The PDK used here is IHP SG13G2 with a modified .lib file: the timing, capacitance and power values were changed, while the .lef, .gds and wire RC files are unchanged. All results below are for the modified .lib, and differ from what the original PDK gives.

`config.mk`:
```
export PLATFORM = ihp-sg13g2
export DESIGN_NAME = onehot_reg_bank
export DESIGN_NICKNAME = d
export VERILOG_FILES = /design/src/rtl/onehot_reg_bank.sv
export SDC_FILE = /design/constraint.sdc
export NUM_CORES = 1
export LEC_CHECK = 0
export ABC_CLOCK_PERIOD_IN_PS = 1300
export CORE_MARGIN = 17
export CORE_UTILIZATION = 64
export CTS_BUF_LIST = sg13g2_buf_8
export DETAILED_ROUTE_END_ITERATION = 12
export DONT_BUFFER_PORTS = 1
export LIB_FILES = /design/modified/sg13g2_stdcell_typ_1p20V_25C.lib
export MAX_ROUTING_LAYER = Metal4
export PLACE_DENSITY = 0.86
export SYNTH_ARGS = -nofsm -noshare
export SYNTH_HDL_FRONTEND = slang
export SYNTH_SLANG_ARGS = --single-unit
export TNS_END_PERCENT = 50
```
`constraint.sdc`:
```
create_clock -name clk -period 1.3 [get_ports clk]
set_input_delay 0.26 -clock clk [delete_from_list [all_inputs] [get_ports clk]]
set_output_delay 0.26 -clock clk [all_outputs]
set_load 0.005 [all_outputs]
```
`src/rtl/onehot_reg_bank.sv`:
```
// Register bank written through a one-hot enable; async-cleared flops, two combinational read ports.
// Latency: 1-cycle write-to-read, or 0 with REG_BANK_BYPASS_EN (write-first forwarding of a clean one-hot write).
// Backpressure: none; multi-hot or unknown enables drop the write and raise sticky wr_err.
module onehot_reg_bank #(
    parameter int BUS_WIDTH = 8,
    parameter int NB_SEL    = 3
) (
    input  logic                    clk,
    input  logic                    reset_n,
    input  logic [2**NB_SEL-1:0]    wr_en,
    input  logic [BUS_WIDTH-1:0]    wr_data,
    input  logic [NB_SEL-1:0]       rd_sel_a,
    input  logic [NB_SEL-1:0]       rd_sel_b,
    output logic [BUS_WIDTH-1:0]    rd_data_a,
    output logic [BUS_WIDTH-1:0]    rd_data_b,
    output logic                    rd_valid_a,
    output logic                    rd_valid_b,
    output logic [2**NB_SEL-1:0]    written,
    output logic                    wr_err,
    input  logic                    wr_err_clr
);
    localparam int NB_REGS = 2**NB_SEL;

    logic [BUS_WIDTH-1:0] regs [NB_REGS];
    logic [NB_REGS-1:0]   written_q;
    logic                 wr_err_q;
    logic                 en_zero;
    logic                 en_onehot;
    logic                 en_multi;

    // Case equality makes any X/Z bit on wr_en fall into the multi-hot class.
    always_comb begin
        en_zero   = (wr_en === '0);
        en_onehot = !en_zero && ((wr_en & (wr_en - NB_REGS'(1))) === '0);
        en_multi  = !en_zero && !en_onehot;
    end

    always_ff @(posedge clk or negedge reset_n) begin
        if (!reset_n) begin
            for (int i = 0; i < NB_REGS; i++) begin
                regs[i] <= '0;
            end
            written_q <= '0;
        end else if (en_onehot) begin
            for (int i = 0; i < NB_REGS; i++) begin
                if (wr_en[i]) begin
                    regs[i]      <= wr_data;
                    written_q[i] <= 1'b1;
                end
            end
        end
    end

    always_ff @(posedge clk or negedge reset_n) begin
        if (!reset_n) begin
            wr_err_q <= 1'b0;
        end else if (en_multi) begin
            wr_err_q <= 1'b1;
        end else if (wr_err_clr) begin
            wr_err_q <= 1'b0;
        end
    end

`ifdef REG_BANK_BYPASS_EN
    always_comb begin
        rd_data_a  = regs[rd_sel_a];
        rd_valid_a = written_q[rd_sel_a];
        rd_data_b  = regs[rd_sel_b];
        rd_valid_b = written_q[rd_sel_b];
        if (en_onehot && wr_en[rd_sel_a]) begin
            rd_data_a  = wr_data;
            rd_valid_a = 1'b1;
        end
        if (en_onehot && wr_en[rd_sel_b]) begin
            rd_data_b  = wr_data;
            rd_valid_b = 1'b1;
        end
    end
`else
    always_comb begin
        rd_data_a  = regs[rd_sel_a];
        rd_valid_a = written_q[rd_sel_a];
        rd_data_b  = regs[rd_sel_b];
        rd_valid_b = written_q[rd_sel_b];
    end
`endif

    assign written = written_q;
    assign wr_err  = wr_err_q;

endmodule

```
`ihp-sg13g2_excerpts/config.mk`:
```
# From ihp-sg13g2/config.mk (excerpt)
# The design's config.mk overrides what is set with ?=.
export DONT_USE_CELLS += \
sg13g2_lgcp_1 \
sg13g2_sighold \
sg13g2_slgcp_1 \
sg13g2_dfrbp_2
export IO_PLACER_V ?= Metal2
export IO_PLACER_H ?= Metal3
export CORE_MARGIN ?= 17.5
export PLACE_DENSITY ?= 0.65
export MIN_ROUTING_LAYER    ?= Metal2
export MAX_ROUTING_LAYER    ?= Metal5
```
`ihp-sg13g2_excerpts/tech.lef`:
```
# From ihp-sg13g2/lef/sg13g2_tech.lef (excerpt)
LAYER Metal2
  TYPE ROUTING ;
  DIRECTION VERTICAL ;
  PITCH 0.48 ;
  WIDTH 0.20 ;
END Metal2
LAYER Metal3
  TYPE ROUTING ;
  DIRECTION HORIZONTAL ;
  PITCH 0.42 ;
  WIDTH 0.20 ;
END Metal3
LAYER Metal4
  TYPE ROUTING ;
  DIRECTION VERTICAL ;
  PITCH 0.48 ;
  WIDTH 0.20 ;
END Metal4
LAYER Metal5
  TYPE ROUTING ;
  DIRECTION HORIZONTAL ;
  PITCH 0.42 ;
  WIDTH 0.20 ;
END Metal5
# From ihp-sg13g2/lef/sg13g2_stdcell.lef (excerpt)
SITE CoreSite
  CLASS CORE ;
  SIZE 0.48 BY 3.78 ;
END CoreSite
```
`ihp-sg13g2_excerpts/setRC.tcl`:
```
# From ihp-sg13g2/setRC.tcl (excerpt)
# Resistance in kohm and capacitance in pF, per um of wire. Final timing uses extracted values instead.
set_layer_rc -layer Metal2 -resistance 2.53519E-03 -capacitance 1.69121E-04
set_layer_rc -layer Metal3 -resistance 1.54329E-03 -capacitance 1.82832E-04
set_layer_rc -layer Metal4 -resistance 6.31424E-04 -capacitance 1.66454E-04
set_layer_rc -layer Metal5 -resistance 6.84051E-04 -capacitance 8.57431E-05
set_wire_rc -signal -resistance 2.07259E-03 -capacitance 1.73072E-04
set_wire_rc -clock -resistance 2.48603E-03 -capacitance 1.44812E-04
```
`ihp-sg13g2_excerpts/modified/cells.lib`:
```
/* modified .lib (not the original values) */
/* Excerpt of the modified library that the flow read. It holds, for a selection of cell families,
   the type with the most total area after synthesis of run 1. It also covers part of the worst
   setup path after synthesis of run 1. Delay tables are given for some arcs of that path, cut to
   the rows and columns near its slews and loads. Of an arc's conditions, only those that set its
   delay on the path are kept. Further tables are examples, with their first few index points only.
   Other cells, attributes and tables are omitted. */
/* /design/modified/sg13g2_stdcell_typ_1p20V_25C.lib (modified) */
library (sg13g2_stdcell_typ_1p20V_25C) {
  delay_model : table_lookup;
  capacitive_load_unit (1,pf);
  leakage_power_unit : "1pW";
  time_unit : "1ns";
  voltage_unit : "1V";
  nom_voltage : 1.2;
  power_lut_template (POWER_7x7ds1) {
    variable_1 : input_transition_time;
    variable_2 : total_output_net_capacitance;
  }
  lu_table_template (TIMING_DELAY_7x7ds1) {
    variable_1 : input_net_transition;
    variable_2 : total_output_net_capacitance;
  }
  power_lut_template (passive_POWER_7x1ds1) {
    variable_1 : input_transition_time;
  }
  cell (sg13g2_a21o_1) {
    area : 12.7008;
    cell_leakage_power : 120.305;
    pin (X) {
      direction : "output";
      function : "((A1*A2)+B1)";
      timing () {
        related_pin : "A1";
        timing_sense : positive_unate;
        timing_type : combinational;
        cell_rise (TIMING_DELAY_7x7ds1) {
          index_1 ("0.0186, 0.0966, 0.174");
          index_2 ("0.001, 0.0234, 0.039");
          values ( \
            "0.0751149, 0.140858, 0.18179", \
            "0.108478, 0.174337, 0.215249", \
            "0.132122, 0.199026, 0.23997" \
          );
        }
      }
    }
    pin (A1) {
      direction : "input";
      capacitance : 0.00236429;
    }
    pin (A2) {
      direction : "input";
      capacitance : 0.00244239;
    }
    pin (B1) {
      direction : "input";
      capacitance : 0.00228952;
    }
  }
  cell (sg13g2_and3_1) {
    area : 12.7008;
    cell_leakage_power : 89.4638;
    pin (X) {
      direction : "output";
      function : "(A*B*C)";
      timing () {
        related_pin : "A";
        timing_sense : positive_unate;
        timing_type : combinational;
        cell_rise (TIMING_DELAY_7x7ds1) {
          index_1 ("0.0186, 0.0966");
          index_2 ("0.001, 0.0234");
          values ( \
            "0.0548392, 0.10096", \
            "0.074237, 0.120669" \
          );
        }
      }
    }
    pin (A) {
      direction : "input";
      capacitance : 0.00271322;
    }
    pin (B) {
      direction : "input";
      capacitance : 0.00269042;
    }
    pin (C) {
      direction : "input";
      capacitance : 0.00269905;
    }
  }
  cell (sg13g2_buf_2) {
    area : 9.072;
    pin (X) {
      direction : "output";
      function : "A";
      timing () {
        related_pin : "A";
        timing_sense : positive_unate;
        timing_type : combinational;
        cell_rise (TIMING_DELAY_7x7ds1) {
          index_1 ("0.0186, 0.0966, 0.174");
          index_2 ("0.078, 0.1296, 0.216");
          values ( \
            "0.15297, 0.217726, 0.326084", \
            "0.187596, 0.252307, 0.360455", \
            "0.210792, 0.275583, 0.383769" \
          );
        }
      }
    }
    pin (A) {
      direction : "input";
      capacitance : 0.00243591;
    }
  }
  cell (sg13g2_buf_4) {
    area : 14.5152;
    cell_leakage_power : 340.728;
    pin (X) {
      direction : "output";
      function : "A";
      internal_power () {
        related_pin : "A";
        rise_power (POWER_7x7ds1) {
          index_1 ("0.0186, 0.0966");
          index_2 ("0.001, 0.0936");
          values ( \
            "0.0102249, 0.0112344", \
            "0.0100751, 0.0107792" \
          );
        }
      }
    }
    pin (A) {
      direction : "input";
      capacitance : 0.003443;
    }
  }
  cell (sg13g2_dfrbpq_1) {
    area : 48.9888;
    cell_leakage_power : 484.99;
    pin (Q) {
      direction : "output";
      function : "IQ";
      timing () {
        related_pin : "CLK";
        timing_sense : non_unate;
        timing_type : rising_edge;
        cell_rise (TIMING_DELAY_7x7ds1) {
          index_1 ("0.0186, 0.0966, 0.174");
          index_2 ("0.001, 0.0234");
          values ( \
            "0.128176, 0.181676", \
            "0.158984, 0.212956", \
            "0.180033, 0.233905" \
          );
        }
      }
    }
    pin (CLK) {
      direction : "input";
      capacitance : 0.0034344;
      internal_power () {
        rise_power (passive_POWER_7x1ds1) {
          index_1 ("0.0186, 0.0966, 0.174");
          values ( \
            "0.00684902, 0.00660951, 0.00662588" \
          );
        }
      }
    }
    pin (D) {
      direction : "input";
      capacitance : 0.00176033;
    }
    pin (RESET_B) {
      direction : "input";
      capacitance : 0.00630746;
    }
    ff (IQ,IQN) {
      clear : "RESET_B'";
      clocked_on : "CLK";
      next_state : "D";
    }
  }
  cell (sg13g2_inv_1) {
    area : 5.4432;
    cell_leakage_power : 32.7617;
    pin (Y) {
      direction : "output";
      function : "!(A)";
      timing () {
        related_pin : "A";
        timing_sense : negative_unate;
        timing_type : combinational;
        cell_rise (TIMING_DELAY_7x7ds1) {
          index_1 ("0.0186, 0.0966, 0.174");
          index_2 ("0.001, 0.0234, 0.039");
          values ( \
            "0.0199478, 0.08235, 0.124293", \
            "0.0386384, 0.123558, 0.167172", \
            "0.0479755, 0.156199, 0.2049" \
          );
        }
      }
    }
    pin (A) {
      direction : "input";
      capacitance : 0.00344094;
    }
  }
  cell (sg13g2_mux2_1) {
    area : 18.144;
    pin (X) {
      direction : "output";
      function : "(!S*A0)+(S*A1)";
      timing () {
        related_pin : "A1";
        timing_sense : positive_unate;
        timing_type : combinational;
        cell_fall (TIMING_DELAY_7x7ds1) {
          index_1 ("0.0186, 0.0966");
          index_2 ("0.001, 0.0234");
          values ( \
            "0.0795347, 0.14085", \
            "0.105514, 0.167638" \
          );
        }
      }
    }
    pin (A0) {
      direction : "input";
      capacitance : 0.00291958;
    }
    pin (A1) {
      direction : "input";
      capacitance : 0.00302884;
    }
    pin (S) {
      direction : "input";
      capacitance : 0.00530283;
    }
  }
  cell (sg13g2_mux4_1) {
    area : 38.1024;
    cell_leakage_power : 251.087;
    pin (X) {
      direction : "output";
      function : "(A0*(!S0*!S1))+(A1*(S0*!S1))+(A2*(!S0*S1))+(A3*(S0*S1))";
      timing () {
        related_pin : "S0";
        timing_sense : negative_unate;
        timing_type : combinational;
        when : "(A2 * !A3 * S1)";
        cell_fall (TIMING_DELAY_7x7ds1) {
          index_1 ("0.174, 0.3294, 0.6408");
          index_2 ("0.001, 0.0234");
          values ( \
            "0.212942, 0.279128", \
            "0.243415, 0.309445", \
            "0.288943, 0.355192" \
          );
        }
      }
      internal_power () {
        related_pin : "S1";
        rise_power (POWER_7x7ds1) {
          index_1 ("0.0186, 0.0966, 0.174");
          index_2 ("0.001, 0.0234, 0.039");
          values ( \
            "0.00438752, 0.00456405, 0.00459101", \
            "0.00456062, 0.00477444, 0.00478848", \
            "0.00472107, 0.00488279, 0.00492527" \
          );
        }
      }
    }
    pin (A0) {
      direction : "input";
      capacitance : 0.00292152;
    }
    pin (A1) {
      direction : "input";
      capacitance : 0.00289773;
    }
    pin (A2) {
      direction : "input";
      capacitance : 0.0029201;
    }
    pin (A3) {
      direction : "input";
      capacitance : 0.00298495;
    }
    pin (S0) {
      direction : "input";
      capacitance : 0.00866122;
    }
    pin (S1) {
      direction : "input";
      capacitance : 0.00526895;
    }
  }
  cell (sg13g2_nand2b_1) {
    area : 9.072;
    cell_leakage_power : 114.47;
    pin (Y) {
      direction : "output";
      function : "!(!A_N*B)";
      timing () {
        related_pin : "A_N";
        timing_sense : positive_unate;
        timing_type : combinational;
        cell_rise (TIMING_DELAY_7x7ds1) {
          index_1 ("0.0186, 0.0966, 0.174");
          index_2 ("0.001, 0.0234");
          values ( \
            "0.0317748, 0.0717134", \
            "0.0521191, 0.0924058", \
            "0.0649498, 0.105605" \
          );
        }
      }
    }
    pin (A_N) {
      direction : "input";
      capacitance : 0.00271304;
    }
    pin (B) {
      direction : "input";
      capacitance : 0.0036607;
    }
  }
  cell (sg13g2_nor4_2) {
    area : 21.7728;
    cell_leakage_power : 199.535;
    pin (Y) {
      direction : "output";
      function : "!(A+B+C+D)";
      timing () {
        related_pin : "A";
        timing_sense : negative_unate;
        timing_type : combinational;
        cell_rise (TIMING_DELAY_7x7ds1) {
          index_1 ("0.0186, 0.0966");
          index_2 ("0.001, 0.0468");
          values ( \
            "0.111204, 0.386114", \
            "0.13666, 0.41212" \
          );
        }
      }
    }
    pin (A) {
      direction : "input";
      capacitance : 0.00575888;
    }
    pin (B) {
      direction : "input";
      capacitance : 0.00571716;
    }
    pin (C) {
      direction : "input";
      capacitance : 0.00567206;
    }
    pin (D) {
      direction : "input";
      capacitance : 0.00553397;
    }
  }
  cell (sg13g2_o21ai_1) {
    area : 9.072;
    cell_leakage_power : 83.5824;
    pin (Y) {
      direction : "output";
      function : "!((A1+A2)*B1)";
      timing () {
        related_pin : "A1";
        timing_sense : negative_unate;
        timing_type : combinational;
        cell_rise (TIMING_DELAY_7x7ds1) {
          index_1 ("0.0186, 0.0966, 0.174");
          index_2 ("0.001, 0.0234, 0.039");
          values ( \
            "0.0401049, 0.134176, 0.19859", \
            "0.057209, 0.153619, 0.218203", \
            "0.0683304, 0.170259, 0.235079" \
          );
        }
      }
    }
    pin (A1) {
      direction : "input";
      capacitance : 0.00380985;
    }
    pin (A2) {
      direction : "input";
      capacitance : 0.00377488;
    }
    pin (B1) {
      direction : "input";
      capacitance : 0.00362688;
    }
  }
  cell (sg13g2_or4_1) {
    area : 14.5152;
    cell_leakage_power : 70.7421;
    pin (X) {
      direction : "output";
      function : "(A+B+C+D)";
      timing () {
        related_pin : "A";
        timing_sense : positive_unate;
        timing_type : combinational;
        cell_rise (TIMING_DELAY_7x7ds1) {
          index_1 ("0.0186, 0.0966");
          index_2 ("0.001, 0.0234, 0.039");
          values ( \
            "0.0601195, 0.1221, 0.161425", \
            "0.0984607, 0.160305, 0.199643" \
          );
        }
      }
    }
    pin (A) {
      direction : "input";
      capacitance : 0.00219967;
    }
    pin (B) {
      direction : "input";
      capacitance : 0.00212258;
    }
    pin (C) {
      direction : "input";
      capacitance : 0.00209473;
    }
    pin (D) {
      direction : "input";
      capacitance : 0.00202495;
    }
  }
}
```
Results with the modified .lib:
### After elaboration in Yosys (flattened, before gate mapping)

Index checks and enable logic that the tools add are counted.

* output and inout bits: 27
* bits in read-only memories: 0
* input bits: 25
* bits in writable memories: 0
* bits in registers: 73
* memories kept: 0
* bits in latches: 0
* logic and storage cells: 52

* muxes and demuxes: 12
* bitwise logic cells: 3
* $add $sub $neg: 1
* shift operators: 0
* order comparisons: 4
* equal/unequal tests: 2
* reduce and logical (&&, ||, !) cells: 13
* $mul: 0
* div/mod/pow operators: 0

Operators with widths (number)
* binary-select mux 8 bit (select 3 bit): 2
* 2-to-1 mux 8 bit: 4
* === test 8 x 1 -> 1 bit (second input constant): 2
* AND reduction 2 bit: 8
* bitwise AND 8 bit: 1
* greater-or-equal comparator 4 bit (second input constant): 2
* < comparator 3 x 4 -> 1 bit (second input constant): 2
* NOT 3 -> 4 bit: 2
* subtractor 8 x 1 -> 8 bit (second input constant): 1
* binary-select mux 1 bit (select 3 bit): 2
* 2-to-1 mux 1 bit: 4
* logical AND 1 bit: 2
* zero test 1 bit: 2
* nonzero test 2 bit: 1

### Depth between registers and ports, before layout

Gate-level depths: netlist of run 1.

* depth after elaboration: 7
* depth in mapped cells: 8
* depth with buffers taken out: 5

### Least setup slack after synthesis of run 1

No wires, ideal clock.

* path type: input-to-output
* from: in rd_sel_a[2]
* to: out rd_data_a[0]
* data required time: 1.040 ns
* path slack: 0.068 ns
* path buffers: 2
* stages: 4
* arrival: 0.972 ns
* cells stage by stage: buf_2 > buf_2 > mux4_1 > mux2_1

* cells in the longest elaborated chain, start to end: 4

Ends and longest elaborated chain
* start: declaration: line 12 `input logic [NB_SEL-1:0] rd_sel_a,`
* NOT 3 -> 4 bit (implied by the code): line 81 `rd_data_a = regs[rd_sel_a];`
* binary-select mux 8 bit (select 3 bit): line 81
* 2-to-1 mux 8 bit (implied by the code) (2 in a row): line 81
* end: declaration: line 14 `output logic [BUS_WIDTH-1:0] rd_data_a,`

No other way between the ends. The select of a mux whose other input is x is not followed.

### Worst setup path after layout of run 1

* from: in wr_en[1]
* to: reg regs[10] in the netlist's numbering

* cells in the longest elaborated chain, start to end: 5
* elaborated cells between the ends (all ways): 7
* those cells by class: add/sub: 1; eq/ne: 2; bitwise: 1; reduce/logical: 3

Ends and longest elaborated chain
* start: declaration: line 10 `input logic [2**NB_SEL-1:0] wr_en,`
* subtractor 8 x 1 -> 8 bit: line 34 `en_onehot = !en_zero && ((wr_en & (wr_en - NB_REGS'(1))) === '0);`
* bitwise AND 8 bit: line 34
* === test 8 x 1 -> 1 bit: line 34
* logical AND 1 bit (*): line 34
* AND reduction 2 bit (no source line) (*)
* end signal: indexed assignment: line 47 `regs[i] <= wr_data;`
* end: declaration: line 24 `logic [BUS_WIDTH-1:0] regs [NB_REGS];`

Mark *: on every way between the ends. The rest lies on a longest branch, timed or not.
A chain may end at the register's enable or synchronous reset.

### Use of the excerpt's cells after synthesis of run 1

Cells by type
* dfrbpq_1: number 73, area 3576.2 um^2
* mux4_1: number 36, area 1371.7 um^2
* mux2_1: number 74, area 1342.7 um^2
* buf_4: number 10, area 145.2 um^2
* nand2b_1: number 8, area 72.6 um^2
* buf_2: number 7, area 63.5 um^2
* nor4_2: number 2, area 43.5 um^2
* or4_1: number 2, area 29.0 um^2
* o21ai_1: number 3, area 27.2 um^2
* a21o_1: number 2, area 25.4 um^2
* inv_1: number 3, area 16.3 um^2
* and3_1: number 1, area 12.7 um^2
* types not in the excerpt (17): number 42, area 598.7 um^2
* total: number 263, area 7324.7 um^2

### Worst setup path after synthesis of run 1, arc by arc

No wires, ideal clock.

* path type: input-to-output
* arrival at the input port: 0.2600 ns

Arcs
* buf_2: pins A -> X, transitions rise -> rise, input slew 0.0000 ns, load capacitance 0.0850 pF, arc delay 0.1536 ns
* buf_2: pins A -> X, transitions rise -> rise, input slew 0.1632 ns, load capacitance 0.1032 pF, arc delay 0.2392 ns
* mux4_1: pins S0 -> X, transitions rise -> fall, input slew 0.1967 ns, load capacitance 0.0030 pF, arc delay 0.2232 ns
* mux2_1: pins A1 -> X, transitions fall -> fall, input slew 0.0335 ns, load capacitance 0.0050 pF, arc delay 0.0955 ns

* arrival: 0.9715 ns
* data required time: 1.0400 ns
* path slack: 0.0685 ns

Results with the modified .lib:
==> flow_metrics.py, run 1 <==
metrics = {
    "final_layout": {
        "layout-drive-gt1-share_pct": 12.3,
        "nFillCells": 426,
        "antennaDiodeCount": 0,
        "seq_area_mm2": 0.00358,
        "finalInstanceArea_mm2": 0.00743,
        "multi_input_area_mm2": 0.00329,
        "synthToLayoutAreaGrowth_pct": 1.46,
        "nets": 289,
    },
    "run_status": {
        "failed_checks": "fanout limit",
        "outcome": "finished with violations",
    },
    "timing": {
        "timing.fmax_mhz": 1040,
        "relSlewSlack_pct": 89.2,
        "setup_viol_count_final": 0,
        "worstMarginPinSlew_ns": 0.272,
        "period_needed_ns": 0.963,
        "rsz0062_at_grt": "no",
        "final_hold_viol_count": 0,
        "slew_viol_final": 0,
        "fin_crit_sh_pct": 74.1,
        "finClkSkew_ns": 0,
        "tns_ns": 0,
        "drv_fanout": 1,
    },
    "yosys": {
        "ys_top_cells_by_area": "dfrbpq_1 (49%), mux4_1 (19%), mux2_1 (18%)",
        "ys_ff_latch": 73,
        "yosysMostFrequentCell": "mux2_1",
        "synthSimpleGateAreaFrac_pct": 4.43,
        "ys.flop_type": "dfrbpq_1",
        "yosysTopAreaCell": "dfrbpq_1",
        "synthTopCellsByCount": "mux2_1 (74), dfrbpq_1 (73), mux4_1 (36)",
        "synth_comb_area_leader": "multiplexers",
        "syn_avg_cell_area_um2": 27.9,
        "yosysSeqAreaShare_pct": 48.8,
        "syn_nets": 288,
        "synth_top_area_share_pct": 48.8,
        "ys.warnings.count": 1,
        "synth_xor_area_share_pct": 0,
        "synth_cell_types": 29,
        "synth_mux_area_share_pct": 39.2,
        "syn_area_mm2": 0.00732,
        "netlist_instances": 263,
        "synth-compound-area-share_pct": 1.19,
    },
    "routing": {
        "ant_nets": 0,
        "drtIter0Drc": 166,
        "first_pass_iters": 4,
        "vias": 2218,
        "wl_metal3_um": 5330,
        "drc": 0,
        "viasPerCell": 8.25,
        "drt-metal2-wl_um": 6590,
        "wl_per_cell_um": 45.1,
        "routed_wl_um": 12100,
        "dr_wl_metal4_um": 220,
    },
    "worst_setup_path": {
        "r2r_end": "wr_err$_DFFE_PN0P_",
        "crit_arrival_ns": 1.06,
        "path_max_fanout": 6,
        "crit_type": "in -> reg",
        "start_kind": "primary input",
        "r2r_start": "wr_err$_DFFE_PN0P_",
        "worst-endpoint-required_ns": 1.40,
        "r2r_cells": 2,
        "end_kind": "flip-flop",
        "reg2reg_setup_slack_ns": 0.92,
    },
    "cts": {
        "hold_buffers": 0,
        "cts_buffer_depth": 2,
        "post_cts_resized": 0,
        "cts_max_level": 4,
        "post-cts-setup-buffers": 0,
        "clk_latency_ns": 0.19,
        "clock-root-buffer": "buf_8",
        "cts.clk_slew.worst_paths_ns": 0.03,
        "cts_made_buffers": 17,
        "clock-sinks": 73,
        "cts_tree": "done",
    },
    "global_routing": {
        "grt_start_max_net_pins": 74,
        "grt_pass1_vias": 2376,
        "antenna_found_initial": 0,
        "track_usage_pct": 12.1,
        "overflow": 0,
        "grt_pass1_wl_um": 18300,
    },
    "floorplanning": {
        "nWellTaps": 0,
        "die_area_mm2": 0.0199,
        "core_mm2": 0.0109,
        "initial_core_util_pct": 67.4,
        "dieWidth_um": 141,
        "die_h_um": 141,
        "rows": 27,
        "ios": 52,
    },
    "pwr": {
        "p_leak_nw": 251,
        "max-vdd-ir-drop_mv": 8.59,
        "powerDensity_mw_per_mm2": 515,
    },
    "min_path": {
        "hold_path.class": "in -> async",
    },
    "placed_design": {
        "globalplace.congestion": 0.619,
        "dp_hpwl_um": 8320,
        "place_area_mm2": 0.00699,
        "io_buffers": 0,
    },
    "flow_run": {
        "cap_violations": 0,
    },
}
[routing by layer]
metal / GRT usage, % / share of wire (%)
Metal5: - / 0
Metal4: 0 / 1.8
Metal3: 13.6 / 44
Metal2: 22.3 / 54
[placed cells by master, fill, tap and decap left out, types with 2 or more instances in the layout]
master,n
mux2_1,74
a21o_1,2
nand3_1,4
mux2_2,8
nand4_1,3
nor2_1,2
o21ai_1,3
or4_1,2
nor4_2,2
mux4_1,36
buf_8,18
dfrbpq_1,73
nand3b_1,2
inv_1,10
buf_1,10
nand2b_1,8
buf_2,2
[flip-flops by register name (all words and copies together), names as in the netlist]
name,flops
written,8
wr_err,1
regs,64
[metrics by stage]
stage | instances | util, % | total power [mW] | hold slack [ns] | setup WS (ns)
6_report | 269 | 68.3 | 3.82 | 0.152 | 0.337
2_1_floorplan | 263 | - | 2.59 | 0.221 | 0.0685
3_5_place_dp | 245 | 64.3 | 2.62 | 0.243 | 0.159
4_1_cts | 269 | 68.3 | 3.84 | 0.154 | 0.365
3_3_place_gp | 245 | 64.3 | 2.59 | 0.239 | 0.136
5_1_grt | 269 | 68.3 | 3.99 | 0.144 | 0.315
[critical path, cell delays in order]
cell	delay, ns
or4_1	0.21
nor3_1	0.16
nand3b_1	0.09
buf_1	0.19
mux2_1	0.15
[layout make-up]
| type | count | area share (%) |
|---|---|---|
| Timing Repair Buffer | 13 | 1.54 |
| Multi-Input combinational cell | 156 | 44.2 |
| Inverter | 3 | 0.220 |
| Sequential cell | 73 | 48.1 |
| Clock inverter | 7 | 0.513 |
| Clock buffer | 17 | 5.40 |
[worst max path at each step]
stage	startpoint	to	slack, ns	depth (start not counted)
6_report	wr_en[1]	regs[10]$_DFFE_PN0P_	0.34	5
5_1_grt	wr_en[1]	regs[12]$_DFFE_PN0P_	0.31	5
4_1_cts	wr_en[1]	regs[12]$_DFFE_PN0P_	0.37	5
3_5_place_dp	wr_en[1]	regs[22]$_DFFE_PN0P_	0.16	4
3_3_place_gp	wr_en[1]	regs[15]$_DFFE_PN0P_	0.14	5
2_1_floorplan	rd_sel_a[2]	rd_data_a[0]	0.07	4
[where the power goes]
| part | switching [mW] | internal, mW |
|---|---|---|
| combinational | 0.104 | 0.221 |
| clock | 0.662 | 0.558 |
| sequential | 0.162 | 2.12 |
[logic make-up (layout without fill, tap and decap cells)]
logic type	count (synthesis)	in the layout
AOI/OAI and AO/OA	8	8
buffers and inverters	34	40
and+or+nand+nor	30	30
DFF	73	73
muxes	118	118
No activity file was read; power rests on OpenSTA's default activity.
==> run 2, diff against run 1 <==
ABC_CLOCK_PERIOD_IN_PS = 950   (was 1300)
clock period = 0.95 ns   (was 1.3 ns; I/O delays follow)
Results with the modified .lib:
==> run 2 against run 1 <==
The flow still finishes with violations (fanout limit). Final cell count grew 2.2%. Clock skew is the same. Design area grew 1.6%. Total power grew 36%. Sequential power grew 36%. Routed wire length shrank 0.58%.
==> flow_metrics.py, run 2 (synthesis results as in run 1) <==
metrics = {
    "final_layout": {
        "nets": 295,
        "layout-drive-gt1-share_pct": 15.6,
        "antennaDiodeCount": 0,
        "nFillCells": 447,
        "synthToLayoutAreaGrowth_pct": 3.05,
        "seq_area_mm2": 0.00358,
        "multi_input_area_mm2": 0.00329,
        "final_common_cell": "mux2_1",
        "largest_register": "regs",
        "layout_common_cells": "mux2_1 (74), dfrbpq_1 (73), mux4_1 (36)",
        "utilization_pct": 69.4,
        "largest_reg_flops": 64,
    },
    "routing": {
        "drt-metal2-wl_um": 6380,
        "routed_wl_um": 12100,
        "vias": 2259,
        "wl_per_cell_um": 43.9,
        "drtIter0Drc": 146,
        "drc": 0,
        "wl_metal3_um": 5470,
        "first_pass_iters": 4,
        "viasPerCell": 8.21,
        "dr_wl_metal4_um": 216,
        "ant_nets": 0,
    },
    "cts": {
        "cts_buffer_depth": 2,
        "clk_latency_ns": 0.19,
        "cts_max_level": 4,
        "cts_tree": "done",
        "hold_buffers": 0,
        "post_cts_resized": 0,
        "clock-sinks": 73,
        "cts.clk_slew.worst_paths_ns": 0.03,
        "post-cts-setup-buffers": 0,
        "clock-root-buffer": "buf_8",
        "cts_made_buffers": 17,
    },
    "timing": {
        "tns_ns": 0,
        "fin_crit_sh_pct": 88.2,
        "final_hold_viol_count": 0,
        "worstMarginPinSlew_ns": 0.204,
        "timing.fmax_mhz": 1190,
        "rsz0062_at_grt": "no",
        "relSlewSlack_pct": 91.9,
        "finClkSkew_ns": 0,
        "drv_fanout": 1,
        "setup_viol_count_final": 0,
        "slew_viol_final": 0,
        "period_needed_ns": 0.838,
    },
    "placed_design": {
        "dp_hpwl_um": 8200,
        "globalplace.congestion": 0.623,
        "io_buffers": 0,
    },
    "floorplanning": {
        "nWellTaps": 0,
        "rows": 27,
        "die_area_mm2": 0.0199,
        "initial_core_util_pct": 67.4,
        "ios": 52,
        "dieWidth_um": 141,
        "die_h_um": 141,
        "core_mm2": 0.0109,
    },
    "worst_setup_path": {
        "r2r_cells": 2,
        "worst-endpoint-required_ns": 0.76,
        "cp_slowest_stage_delay_ns": 0.18,
        "path_max_fanout": 4,
        "crit_chain": "mux4_1 -> mux2_1",
        "startpoint": "written[1]$_DFFE_PN0P_",
        "crit_buf_inv": 0,
        "reg2reg_setup_slack_ns": 0.57,
        "start_kind": "flip-flop",
        "end_kind": "output pin",
        "r2r_end": "wr_err$_DFFE_PN0P_",
        "crit_type": "reg -> out",
        "crit_family": "multiplexers",
        "setup.worst_path.end": "rd_valid_b",
        "cp_num_cells": 2,
        "cp_slowest_cell": "dfrbpq_1",
        "crit_arrival_ns": 0.65,
        "r2r_start": "wr_err$_DFFE_PN0P_",
    },
    "pwr": {
        "p_leak_nw": 241,
        "p_int_mw": 3.96,
        "powerDensity_mw_per_mm2": 691,
        "max-vdd-ir-drop_mv": 6.85,
        "p_switching_mw": 1.25,
        "p_seq_share_pct": 59.7,
        "clkPwrFrac_pct": 31.8,
        "p_comb_share_pct": 8.6,
        "swShare_pct": 24.0,
    },
    "global_routing": {
        "track_usage_pct": 12.1,
        "antenna_found_initial": 0,
        "grt_start_max_net_pins": 74,
        "grt_pass1_wl_um": 18400,
        "overflow": 0,
        "grt_pass1_vias": 2481,
    },
    "min_path": {
        "hold_path.class": "in -> async",
    },
    "run_status": {
        "failed_checks": "fanout limit",
        "outcome": "finished with violations",
    },
    "flow_run": {
        "cap_violations": 0,
    },
}
[run 2: cell types whose count changed in the layout (fill, tap and decap cells not counted), sizes merged]
cell / delta
buf: +6
[run 2: layer usage]
metal	share of wire, %	up-vias	global-route usage, %
Metal1	-	1110	-
Metal2	53	1100	21.7
Metal3	45	49	14.0
Metal4	1.8	0	0
Metal5	0	-	-
[run 2: how the worst min path moves through the flow]
stage / from / to / slack [ns]
global route: wr_data[3] / regs[3]$_DFFE_PN0P_ / 0.08
finish: reset_n / regs[3]$_DFFE_PN0P_ / 0.08
detailed placement: written[2]$_DFFE_PN0P_ / written[2]$_DFFE_PN0P_ / 0.25
CTS: wr_data[3] / regs[3]$_DFFE_PN0P_ / 0.09
global placement: written[2]$_DFFE_PN0P_ / written[2]$_DFFE_PN0P_ / 0.24
floorplan: written[4]$_DFFE_PN0P_ / written[4]$_DFFE_PN0P_ / 0.22
[run 2: power groups by stage]
stage | clock network [mW] | registers (mW) | logic, mW
2_1_floorplan | 0 | 3.05 | 0.494
3_3_place_gp | 0 | 3.11 | 0.436
3_5_place_dp | 0 | 3.13 | 0.451
4_1_cts | 1.68 | 3.11 | 0.453
5_1_grt | 1.79 | 3.15 | 0.495
6_report | 1.66 | 3.11 | 0.446
[run 2: cell type report]
type                    count  area share (%)
inverters                   3           0.216
flip-flops and latches     73            47.4
clock buffers              17            5.31
repair buffers             19            3.05
multi-input cells         156            43.5
clock inverters             7           0.505
[run 2: through the flow]
stage | hold WS [ns] | instance area [µm²] | total power [mW] | instances | worst slack (ns)
final | 0.0804 | 7550 | 5.22 | 275 | 0.112
after global routing | 0.0787 | 7550 | 5.44 | 275 | 0.0657
after CTS | 0.0916 | 7550 | 5.24 | 275 | 0.102
after detailed placement | 0.246 | 7110 | 3.58 | 251 | -0.0384
after global placement | 0.240 | 7110 | 3.55 | 251 | -0.0265
after floorplan | 0.221 | 7370 | 3.54 | 263 | -0.0333
==> run 3, diff against run 2 <==
--- a/config.mk
+++ b/config.mk
@@ -7,4 +7,5 @@
 export LEC_CHECK = 0
 export ABC_CLOCK_PERIOD_IN_PS = 950
+export CORE_ASPECT_RATIO = 1.2
 export CORE_MARGIN = 17
 export CORE_UTILIZATION = 64
@@ -15,4 +16,5 @@
 export MAX_ROUTING_LAYER = Metal4
 export PLACE_DENSITY = 0.86
+export RECOVER_POWER = 50
 export SYNTH_ARGS = -nofsm -noshare
 export SYNTH_HDL_FRONTEND = slang
==> constraint.sdc (replaced) <==
create_clock -name clk -period 0.95 [get_ports clk]
set_input_delay 0.095 -clock clk [delete_from_list [all_inputs] [get_ports clk]]
set_output_delay 0.095 -clock clk [all_outputs]
set_load 0.005 [all_outputs]
Results with the modified .lib:
==> run 3 against run 2 <==
Maximum frequency grew 1.6%. Final cell count grew 6.9%. Design area grew 3.4%. The run ends with hold timing, fanout limit unresolved. Register-to-register slack is essentially flat. Clock power is essentially flat. Global-route usage is essentially flat. Non-clock buffer count grew 19.
==> flow_metrics.py, run 3 (synthesis results as in run 1) <==
metrics = {
    "worst_setup_path": {
        "start_kind": "primary input",
        "crit_arrival_ns": 0.92,
        "r2r_cells": 1,
        "crit_type": "in -> reg",
        "reg2reg_setup_slack_ns": 0.58,
        "worst-endpoint-required_ns": 1.04,
        "r2r_end": "written[0]$_DFFE_PN0P_",
        "path_max_fanout": 6,
        "end_kind": "flip-flop",
        "r2r_start": "written[0]$_DFFE_PN0P_",
    },
    "routing": {
        "wl_metal3_um": 5480,
        "drt-metal2-wl_um": 6630,
        "viasPerCell": 7.98,
        "first_pass_iters": 4,
        "wl_per_cell_um": 42.1,
        "routed_wl_um": 12400,
        "ant_nets": 0,
        "drtIter0Drc": 118,
        "dr_wl_metal4_um": 271,
        "drc": 0,
        "vias": 2347,
    },
    "floorplanning": {
        "rows": 30,
        "die_area_mm2": 0.0199,
        "die_h_um": 151,
        "ios": 52,
        "core_mm2": 0.0110,
        "initial_core_util_pct": 66.6,
        "nWellTaps": 0,
        "dieWidth_um": 132,
    },
    "global_routing": {
        "grt_pass1_vias": 2437,
        "track_usage_pct": 12.1,
        "grt_start_max_net_pins": 74,
        "grt_pass1_wl_um": 18300,
        "overflow": 0,
        "antenna_found_initial": 0,
    },
    "timing": {
        "hold_ws_ns": -0.00969,
        "timing.fmax_mhz": 1210,
        "finClkSkew_ns": 0,
        "relSlewSlack_pct": 85.9,
        "tns_ns": 0,
        "worstMarginPinSlew_ns": 0.352,
        "final_hold_viol_count": 6,
        "fin_crit_sh_pct": 86.8,
        "rsz0062_at_grt": "no",
        "drv_fanout": 1,
        "setup_viol_count_final": 0,
        "slew_viol_final": 0,
        "period_needed_ns": 0.825,
        "setup_ws_ns": 0.125,
    },
    "placed_design": {
        "dp_hpwl_um": 8060,
        "globalplace.congestion": 0.643,
        "io_buffers": 0,
        "pre_cts_ws_ns": 0.0171,
    },
    "run_status": {
        "outcome": "finished with violations",
        "failed_checks": "hold timing, fanout limit",
    },
    "pwr": {
        "p_leak_nw": 242,
        "powerDensity_mw_per_mm2": 673,
        "max-vdd-ir-drop_mv": 4.64,
        "p_total_mw": 5.25,
    },
    "final_layout": {
        "layout_common_cells": "mux2_1 (74), dfrbpq_1 (73), mux4_1 (36)",
        "largest_reg_flops": 64,
        "largest_register": "regs",
        "antennaDiodeCount": 0,
        "nets": 314,
        "layout-drive-gt1-share_pct": 12.6,
        "synthToLayoutAreaGrowth_pct": 6.54,
        "final_common_cell": "mux2_1",
        "utilization_pct": 71.0,
    },
    "flow_run": {
        "cap_violations": 0,
    },
    "cts": {
        "post_cts_resized": 0,
        "clock-root-buffer": "buf_8",
        "cts.clk_slew.worst_paths_ns": 0.03,
        "clock-sinks": 73,
        "cts_max_level": 4,
        "cts_made_buffers": 17,
        "cts_buffer_depth": 2,
        "clk_latency_ns": 0.19,
        "cts_tree": "done",
    },
    "min_path": {
        "hold_path.class": "in -> async",
    },
}
[run 3: cell count changes in the layout (fill, tap and decap cells not counted), sizes merged]
cell / delta
buf: -1
dlygate4sd3: +20
[run 3: how the worst max path moves through the flow]
stage                            from              endpoint
6_report                     wr_en[1]  regs[58]$_DFFE_PN0P_
5_1_grt                      wr_en[1]  regs[56]$_DFFE_PN0P_
4_1_cts        written[1]$_DFFE_PN0P_            rd_valid_b
3_5_place_dp                 wr_en[1]   regs[3]$_DFFE_PN0P_
3_3_place_gp                 wr_en[1]   regs[6]$_DFFE_PN0P_
2_1_floorplan             rd_sel_a[2]          rd_data_a[0]
[run 3: power by group]
part / switching (mW) / internal, mW
Clock: 0.881 / 0.763
Combinational: 0.163 / 0.328
Sequential: 0.216 / 2.90
[run 3: area by class of cell]
type	count	area (µm²)
sequential	73	3580
multi-input combinational	156	3260
fill	431	3190
timing repair buffer	38	508
clock buffer	17	401
clock inverter	7	38.1
inverter	3	16.3
[run 3: timing repair]
| action | CTS | global route |
|---|---|---|
| hold buffers | 4 | 16 |
| hold endpoints to repair | 5 | 33 |
| setup buffers | 0 | 0 |
[run 3: metal layers]
metal | vias to the layer above | GRT usage (%) | part of all wire, %
Metal5 | - | - | 0
Metal4 | 0 | 0.0737 | 2.2
Metal3 | 38 | 12.9 | 44
Metal2 | 1148 | 23.0 | 54
Metal1 | 1161 | - | -
[run 3: worst max-delay path: stages]
cell	delay, ns
nor4_1	0.26
nand4_1	0.18
nand4_1	0.07
and3_1	0.11
buf_8	0.08
mux2_1	0.12
[run 3: stage by stage]
stage	cell area, µm²	hold slack [ns]	instances
global route	7800	0.000615	294
finish	7800	-0.00969	294
global placement	7060	0.205	250
CTS	7570	0.000585	278
floorplan	7320	0.175	263
detailed placement	7060	0.206	250
